<file path="config.mk">
export PLATFORM = ihp-sg13g2
export DESIGN_NAME = fir_sequencer
export DESIGN_NICKNAME = d
export VERILOG_FILES = /design/src/rtl/fir_pkg.sv /design/src/rtl/sample_ring.sv /design/src/rtl/fir_sequencer.sv
export SDC_FILE = /design/constraint.sdc
export NUM_CORES = 2
export LEC_CHECK = 0
export ABC_CLOCK_PERIOD_IN_PS = 1400
export CAP_MARGIN = 20
export CORE_MARGIN = 25
export CORE_UTILIZATION = 30
export CTS_CLUSTER_SIZE = 7
export DETAILED_ROUTE_END_ITERATION = 12
export DONT_BUFFER_PORTS = 1
export HOLD_SLACK_MARGIN = 0.12
export PLACE_DENSITY_LB_ADDON = 0.2
export SETUP_SLACK_MARGIN = 0.1
export SLEW_MARGIN = 10
export SYNTH_ARGS = -nofsm -noshare
export SYNTH_HDL_FRONTEND = slang
export SYNTH_SLANG_ARGS = --single-unit
</file>
<file path="constraint.sdc">
create_clock -name clk_in -period 1.4 [get_ports clk_in]
set_input_delay 0.42 -clock clk_in [delete_from_list [all_inputs] [get_ports clk_in]]
set_output_delay 0.42 -clock clk_in [all_outputs]
set_load 0.005 [all_outputs]
</file>
<file path="src/rtl/fir_pkg.sv">
`default_nettype none
// ============================================================================
// Module   : fir_pkg
// Purpose  : Shared constants, types and helpers for the FIR sequencer slice.
//            TAPS           - ring depth / FIR tap count
//            SAMPLE_W       - audio sample width
//            OFFSET_W       - width of the newest-sample offset
//            BANK_W         - coefficient bank select width
//            RESULT_LATENCY - default FIR compute latency in cycles
// Revision : 1.0 - initial release
// ============================================================================
package fir_pkg;

    localparam int TAPS           = 64;
    localparam int SAMPLE_W       = 16;
    localparam int OFFSET_W       = 6;
    localparam int BANK_W         = 2;
    localparam int RESULT_LATENCY = 65;

    typedef logic signed [SAMPLE_W-1:0] sample_t;

    typedef enum logic [1:0] {
        IDLE  = 2'd0,
        START = 2'd1,
        RUN   = 2'd2
    } state_t;

    // Advance a ring index, wrapping from depth-1 back to 0. Written as an
    // explicit compare so non-power-of-two depths also wrap correctly.
    function automatic logic [OFFSET_W-1:0] ring_next(
        input logic [OFFSET_W-1:0] ptr,
        input int                  depth
    );
        if (int'(ptr) == depth - 1) begin
            return '0;
        end
        return ptr + OFFSET_W'(1);
    endfunction

endpackage
`default_nettype wire

</file>
<file path="src/rtl/sample_ring.sv">
`default_nettype none
// ============================================================================
// Module   : sample_ring
// Purpose  : TAPS-deep register array of audio samples with a wrapping write
//            pointer. One sample is written per write-enable; rst clears
//            every entry and the pointer.
// Ports    : clk        - clock
//            rst        - synchronous active-high clear
//            i_wr_en    - write i_wr_data at o_wr_ptr, then advance pointer
//            i_wr_data  - sample to store
//            o_ring     - full ring contents
//            o_wr_ptr   - index the next write will land on
// Revision : 1.0 - initial release
// ============================================================================
module sample_ring #(
    // Must not exceed 2**OFFSET_W so the pointer can address every entry.
    parameter int TAPS = fir_pkg::TAPS
) (
    input  logic                                clk,
    input  logic                                rst,
    input  logic                                i_wr_en,
    input  fir_pkg::sample_t                    i_wr_data,
    output fir_pkg::sample_t [TAPS-1:0]         o_ring,
    output logic [fir_pkg::OFFSET_W-1:0]        o_wr_ptr
);
    import fir_pkg::*;

    sample_t [TAPS-1:0]   r_ring;
    logic [OFFSET_W-1:0]  r_wr_ptr;

    always_ff @(posedge clk) begin
        if (rst) begin
            r_ring   <= '0;
            r_wr_ptr <= '0;
        end else if (i_wr_en) begin
            r_ring[r_wr_ptr] <= i_wr_data;
            r_wr_ptr         <= ring_next(r_wr_ptr, TAPS);
        end
    end

    assign o_ring   = r_ring;
    assign o_wr_ptr = r_wr_ptr;

endmodule
`default_nettype wire

</file>
<file path="src/rtl/fir_sequencer.sv">
`default_nettype none
// ============================================================================
// Module   : fir_sequencer
// Purpose  : Sequences one 64-tap FIR for a single audio channel. Stores
//            incoming samples in a ring, launches the FIR with a one-cycle
//            start pulse, waits out its fixed latency and captures the result.
//            A one-deep pending register absorbs a sample arriving while a
//            run is in flight; further arrivals are dropped and flagged.
// Ports    : clk_in / rst_in      - clock, synchronous active-high reset
//            sample_in            - new audio sample
//            sample_valid_in      - single-cycle sample strobe
//            bank_sel_in          - coefficient bank request, latched at start
//            fir_sample_out       - ring contents to the FIR sample array
//            fir_offset_out       - index of the newest sample in the ring
//            fir_bank_out         - latched coefficient bank
//            fir_ready_out        - one-cycle FIR start pulse
//            fir_result_in        - FIR output
//            signal_out           - captured filter output (held)
//            signal_valid_out     - one-cycle pulse on capture
//            busy_out             - high while a run is in flight
//            overrun_out          - sticky sample-dropped flag
//            overrun_clear_in     - clears overrun_out (a new drop wins)
// Revision : 1.0 - initial release
// ============================================================================
module fir_sequencer #(
    parameter int TAPS           = fir_pkg::TAPS,
    parameter int RESULT_LATENCY = fir_pkg::RESULT_LATENCY
) (
    input  logic                                clk_in,
    input  logic                                rst_in,
    input  fir_pkg::sample_t                    sample_in,
    input  logic                                sample_valid_in,
    input  logic [fir_pkg::BANK_W-1:0]          bank_sel_in,
    output fir_pkg::sample_t [TAPS-1:0]         fir_sample_out,
    output logic [fir_pkg::OFFSET_W-1:0]        fir_offset_out,
    output logic [fir_pkg::BANK_W-1:0]          fir_bank_out,
    output logic                                fir_ready_out,
    input  fir_pkg::sample_t                    fir_result_in,
    output fir_pkg::sample_t                    signal_out,
    output logic                                signal_valid_out,
    output logic                                busy_out,
    output logic                                overrun_out,
    input  logic                                overrun_clear_in
);
    import fir_pkg::*;

    // Counter runs 0..RESULT_LATENCY-1 in RUN.
    localparam int                 C_CNT_W    = $clog2(RESULT_LATENCY + 1);
    localparam logic [C_CNT_W-1:0] C_CNT_LAST = C_CNT_W'(RESULT_LATENCY - 1);

    state_t               r_state;
    logic [C_CNT_W-1:0]   r_cnt;
    logic                 r_pend_full;
    sample_t              r_pend_data;
    logic [OFFSET_W-1:0]  r_offset;
    logic [BANK_W-1:0]    r_bank;
    logic                 r_ready;
    sample_t              r_signal;
    logic                 r_valid;
    logic                 r_busy;
    logic                 r_overrun;

    logic                 w_start;
    sample_t              w_start_data;
    logic                 w_drop;
    logic [OFFSET_W-1:0]  w_wr_ptr;

    // A run starts from IDLE whenever a sample is available; a queued sample
    // always goes first so arrival order is preserved.
    always_comb begin
        w_start      = 1'b0;
        w_start_data = sample_in;
        w_drop       = 1'b0;
        if (r_state == IDLE) begin
            w_start      = r_pend_full | sample_valid_in;
            w_start_data = r_pend_full ? r_pend_data : sample_in;
        end else begin
            w_drop = sample_valid_in & r_pend_full;
        end
    end

    sample_ring #(
        .TAPS (TAPS)
    ) u_ring (
        .clk       (clk_in),
        .rst       (rst_in),
        .i_wr_en   (w_start),
        .i_wr_data (w_start_data),
        .o_ring    (fir_sample_out),
        .o_wr_ptr  (w_wr_ptr)
    );

    always_ff @(posedge clk_in) begin
        if (rst_in) begin
            r_state     <= IDLE;
            r_cnt       <= '0;
            r_pend_full <= 1'b0;
            r_pend_data <= '0;
            r_offset    <= '0;
            r_bank      <= '0;
            r_ready     <= 1'b0;
            r_signal    <= '0;
            r_valid     <= 1'b0;
            r_busy      <= 1'b0;
            r_overrun   <= 1'b0;
        end else begin
            r_ready <= 1'b0;
            r_valid <= 1'b0;

            case (r_state)
                IDLE: begin
                    if (w_start) begin
                        r_offset <= w_wr_ptr;
                        r_bank   <= bank_sel_in;
                        r_ready  <= 1'b1;
                        r_busy   <= 1'b1;
                        r_state  <= START;
                    end
                end
                START: begin
                    r_cnt   <= '0;
                    r_state <= RUN;
                end
                RUN: begin
                    if (r_cnt == C_CNT_LAST) begin
                        r_signal <= fir_result_in;
                        r_valid  <= 1'b1;
                        r_busy   <= 1'b0;
                        r_state  <= IDLE;
                    end else begin
                        r_cnt <= r_cnt + C_CNT_W'(1);
                    end
                end
                default: begin
                    r_state <= IDLE;
                end
            endcase

            // Pending register. In IDLE a full entry is consumed by the start
            // above; a sample arriving in that same cycle refills it. Outside
            // IDLE the entry is filled once and further arrivals are dropped.
            if (r_state == IDLE) begin
                if (r_pend_full) begin
                    if (sample_valid_in) begin
                        r_pend_data <= sample_in;
                    end else begin
                        r_pend_full <= 1'b0;
                    end
                end
            end else if (sample_valid_in && !r_pend_full) begin
                r_pend_data <= sample_in;
                r_pend_full <= 1'b1;
            end

            // A new drop takes priority over a clear in the same cycle.
            if (w_drop) begin
                r_overrun <= 1'b1;
            end else if (overrun_clear_in) begin
                r_overrun <= 1'b0;
            end
        end
    end

    assign fir_offset_out   = r_offset;
    assign fir_bank_out     = r_bank;
    assign fir_ready_out    = r_ready;
    assign signal_out       = r_signal;
    assign signal_valid_out = r_valid;
    assign busy_out         = r_busy;
    assign overrun_out      = r_overrun;

endmodule
`default_nettype wire

</file>
# Yosys cells after proc, flatten, opt, wreduce, memory -nomap -nowiden

Index checks and enable logic that the tools add are counted.

Reductions and logical operators: 16
Shift-type cells: 0
Multipliers: 0
Divide/modulo/power cells: 0
Bitwise gates (word level): 4
Equal/unequal tests: 9
Add/sub/neg operators: 2
Muxes and demuxes: 32
$lt $le $gt $ge: 2

Operators with widths:

| kind                  | number |
|---|---|
| $bwmux W1024          | 1 |
| $mux W16              | 7 |
| $demux W16 S6         | 1 |
| $mux W1               | 15 |
| $pmux W7 S2           | 1 |
| $mux W6               | 2 |
| $ne A2 B2 Y1 const B  | 4 |
| $reduce_and A2 Y1     | 4 |
| $reduce_bool A2 Y1    | 4 |
| $add A7 B1 Y7 const B | 1 |
| $eq A7 B7 Y1 const B  | 1 |
| $lt A6 B7 Y1 const B  | 1 |
| $mux W7               | 1 |
| $add A6 B1 Y6 const B | 1 |
| $eq A6 B1 Y1 const B  | 1 |
| $ge A6 B1 Y1 const B  | 1 |
| $pmux W2 S3           | 1 |
| $reduce_and A3 Y1     | 2 |
| $mux W2               | 2 |
| $reduce_or A2 Y1      | 2 |
| $eq A2 B1 Y1 const B  | 1 |
| $eq A2 B2 Y1 const B  | 1 |
| $logic_and A1 B1 Y1   | 2 |
| $logic_not A2 Y1      | 1 |
| other kinds (6)       | 7 |

Register bits: 1084
Bits in read-only memories: 0
Bits in writable memories: 0
Bits in latches: 0
Memories kept: 0
Logic and storage cells: 141
Output and inout bits: 1052
Bits of input ports: 38

# Logic depth before layout (Yosys ltp)

Word-level depth: 5
Mapped depth: 10
Gate-level depth less buffers: 4

# Modules after synthesis

A second synthesis with hierarchy kept.

Cell total of the unflattened synthesis: 3882
Area, all modules: 89564.2 um^2

By module, submodules not included:

| module        | cells each | area an instance (um^2) | seq. area each (um^2) | instances |
|---|---|---|---|---|
| sample_ring   | 3589       | 84473.0                 | 50458.5               | 1 |
| fir_sequencer | 293        | 5091.2                  | 2645.4                | 1 |

# Worst setup path after synthesis

No wires, ideal clock.

Path kind: input to register
Start point: in sample_valid_in
End point: reg u_ring.r_ring, in the netlist u_ring.o_ring[565]
Path buffers: 6
Library setup time: 0.123 ns
Slack: 0.064 ns
Stages: 10
Data required time: 1.277 ns
Arrival time: 1.213 ns
Cells stage by stage: buf_8 > or2_2 > buf_8 > buf_8 > nand4_1 > buf_4 > buf_8 > buf_8 > o21ai_1 > o21ai_1

Word-level cells in the longest chain between the ends: 2

Ends and longest elaborated chain:

| item                          | line                | source |
|---|---|---|
| start, declared               | fir_sequencer.sv:32 | `input logic sample_valid_in,` |
| $or A1 B1 Y1                  | fir_sequencer.sv:75 | `w_start = r_pend_full \| sample_valid_in;` |
| $mux W1                       | fir_sequencer.sv:74 | `if (r_state == IDLE) begin` |
| end signal, assigned by index | sample_ring.sv:36   | `r_ring[r_wr_ptr] <= i_wr_data;` |
| end, declared                 | sample_ring.sv:28   | `sample_t [TAPS-1:0] r_ring;` |

Every way passes these cells.
A chain may end at the register's enable or synchronous reset.

# Worst setup path after layout

Start point: reg r_state[0]
End point: reg u_ring.r_ring, in the netlist u_ring.o_ring[630]

Word-level cells in the longest chain between the ends: 3
Elaborated cells on any way between the ends: 4
Classes of those cells: mux: 3; reduce/logical: 1

Ends and longest elaborated chain:

| item                   | line                 | source |
|---|---|---|
| start, declared        | fir_sequencer.sv:51  | `state_t r_state;` |
| start signal, assigned | fir_sequencer.sv:95  | `r_state <= IDLE;` |
| start signal, assigned | fir_sequencer.sv:117 | `r_state <= START;` |
| start signal, assigned | fir_sequencer.sv:122 | `r_state <= RUN;` |
| $logic_not A2 Y1 (*)   | fir_sequencer.sv:74  |  |
| $mux W16               | fir_sequencer.sv:74  |  |
| $bwmux W1024           | sample_ring.sv:36    |  |

Every way passes the cells marked *; elsewhere a longest branch is shown, timed or not.

==> run metrics <==
outcome=complete, but fails checks; failing checks=max-fanout violations, negative setup slack; WL per Instance=47.4 um; CORE AREA=315000 sq um; CTS Sinks=between 1k and 1.5k; HP Class=in -> reg; number of global-route vias before repair=approximately 43k; global route overflow=0; max-fanout violation count=1; # Taps=0; layout overhead on the synthesized area=33.1%; io pins=~1.1k; diode count=0; Comb power frac=under 10%; fin crit share=105%; fin crit period=roughly 1.5 ns; FMAX=0.680 GHz; Synth Area per Inst=approximately 18 sq um; DRC=0; Seq cells post-synth=1084; htree depth=5; area of the multi-input gates=31200 sq um; Vias/cell=between 6 and 7; Starting Density=slightly above 30%; crit path kind=reg -> reg; CP Data Arrival Time=1.80 ns; Mapped Area=around 95000 sq um; register area share after synthesis=between 50 and 60%; Initial DRC Count=approximately 3.1k; Worst Tran Pin Value=0.283 ns; Port Buffers=0; maximum net fanout on the critical path=8; Via Count=around 44k; nets=between 7k and 8k; CP endpoint kind=register; part of the power in registers=between 50% and 60%; cell-internal power=0.0663 W; hold path startpoint=rst_in; switching fraction of total power=between 10% and 20%; worst r2r src=r_state[0]; Total Routing Usage GR=a little under an eighth; total die area=377000 sq um; hpwl dp=268000 um; Worst Setup SP=r_state[0]; Final ANT Viol Nets=0; clock skew=0.0210 ns; Netlist cell types=34; Mapped Cells=5176; chip width=roughly 610 um; Worst-Skew Late Latency=~0.46 ns; Sw Pwr=between 0.01 and 0.015 W; Synth warnings=1; Sequential Area=about 53000 sq um; Setup WS post-layout=-0.0704 ns; drt pass-1 iters=5; CP required=1.73 ns; Final Hold Viols=0; RSZ-0062 raised after global routing=yes; CTS tree=done; Clk pin slew, worst setup/hold paths=~0.020 ns; CTS max path bufs=4; Clock Power Share=about 41%; static leakage=around 13000 nW; Max-cap violations=0; Cell Pwr Density=634 nW/um^2; Max-slew headroom=approximately nine tenths; global-route wire length before repair=roughly 450000 um; GPL Wtd Cong=approximately 0.61; Post-Place Worst Slack=-0.719 ns; worst ir drop on vdd=~14 mV; WL final=approximately 340000 um; die height=between 600 and 700 um; initial antenna violation count=4; Num CTS Buffers=approximately 200; CTS root buf=buf_16; row cnt=between 100 and 150; largest net degree at the start of global routing=about 190; layout cell share with drive strength beyond 1=16.4%; setup tns final=-3.04 ns; filler cell count=19.2k; max-slew violations=0; final setup vio count=roughly 160; CP Launch Type=register
## through the flow
stage	instances	power [W]	hold WS [ns]	instance area (sq um)	util [%]
after floorplan	6259	0.0452	0.276	104000	-
after global placement	6764	0.0471	0.289	108000	34.3
after detailed placement	6764	0.0471	0.291	108000	34.3
after CTS	7141	0.0803	0.123	124000	39.2
after global routing	7226	0.0823	0.153	127000	40.3
final	7226	0.0805	0.154	127000	40.3
## what timing repair did
item,in CTS,in global routing
gates cloned,0,0
hold buffers,76,0
endpoints found under the setup margin,1283,1243
hold endpoints to repair,106,0
pin swaps,126,110
setup buffers,91,68
resized for setup,331,236
## state kept, by name, summed over array words and instances (netlist names)
| register | cells |
|---|---|
| r_cnt | 7 |
| r_state | 2 |
| u_ring.o_ring | 1024 |
| signal_valid_out | 1 |
| overrun_out | 1 |
| r_pend_full | 1 |
| fir_offset_out | 6 |
| fir_bank_out | 2 |
| busy_out | 1 |
| r_pend_data | 16 |
| signal_out | 16 |
| fir_ready_out | 1 |
| u_ring.o_wr_ptr | 6 |
## critical path: stages (launching register included)
cell and delay (ns):
dfrbpq_2 0.19, nor2_2 0.11, buf_8 0.13, buf_16 0.08
buf_8 0.06, nand4_1 0.14, buf_8 0.17, buf_8 0.09
buf_8 0.07, buf_16 0.07, buf_16 0.07, o21ai_1 0.09
o21ai_1 0.06
## cells in the mapped netlist (all sizes together)
cell    count  share of area, %
and4        6             0.091
and3        3             0.040
a21o        2             0.027
a21oi      81              0.77
nor2       23              0.18
nor4        6             0.091
tiehi       1            0.0076
xnor2       5             0.076
inv        23              0.13
and2        6             0.057
buf       658                12
nand2     147               1.2
o21ai    2052                20
dfrbpq   1084                56
nor3        4             0.046
nand4      12              0.14
nand2b      8             0.076
nor2b    1029               9.8
or2         3             0.030
xor2        4             0.061
nand3b      5             0.067
nand3      12              0.11
or3         2             0.027
## power groups by stage
| stage | combinational (W) | clock (W) | sequential (W) |
|---|---|---|---|
| floorplan | 0.00265 | 0 | 0.0426 |
| global placement | 0.00450 | 0 | 0.0426 |
| detailed placement | 0.00448 | 0 | 0.0426 |
| CTS | 0.00514 | 0.0328 | 0.0423 |
| global route | 0.00596 | 0.0340 | 0.0423 |
| finish | 0.00554 | 0.0327 | 0.0423 |
## logic make-up (layout without fill, tap and decap cells)
kind of cell / after synthesis / count (layout) / share of synthesized area (%)
simple gates: 1266 / 1266 / 11.9
compound gates: 2135 / 2135 / 20.3
buf+inv: 681 / 1648 / 12.0
xor+xnor: 9 / 9 / 0.137
other cells: 1 / 1084 / 0.00760
flops: 1084 / 1084 / 55.6
## worst paths after layout
kind | to | slack (ns) | depth (start not counted)
setup / recovery | u_ring.o_ring[630] | -0.07 | 12
hold / removal | u_ring.o_ring[281] | 0.15 | 3
setup reg to reg | u_ring.o_ring[630] | -0.07 | 12
hold reg to reg | r_pend_data[8] | 0.31 | 2
## per-layer routing
layer / up-vias / wire (um) / GRT usage, %
Metal1: 21504 / - / -
Metal2: 21620 / 164000 / 25.1
Metal3: 1117 / 168000 / 20.1
Metal4: 24 / 9820 / 0.213
Metal5: - / 461 / 0.0249
## layout by cell type, fill, tap and decap left out, types with 65 or more instances in the layout
cell type / instances
a21oi_1: 65
buf_1: 458
buf_16: 412
buf_2: 195
buf_4: 185
buf_8: 298
dfrbpq_1: 1076
dlygate4sd3_1: 76
nand2_1: 94
nor2b_1: 1027
o21ai_1: 2052
tiehi: 1084
## area by class of cell
type,instances,area share [%]
inverters,23,0.101
clock buffers,209,7.46
clock inverters,1,0.00429
flip-flops and latches,1084,41.8
repair buffers,1415,19.9
tie cells,1084,6.19
multi-input cells,3410,24.5
Power figures use the tool's default switching activity.
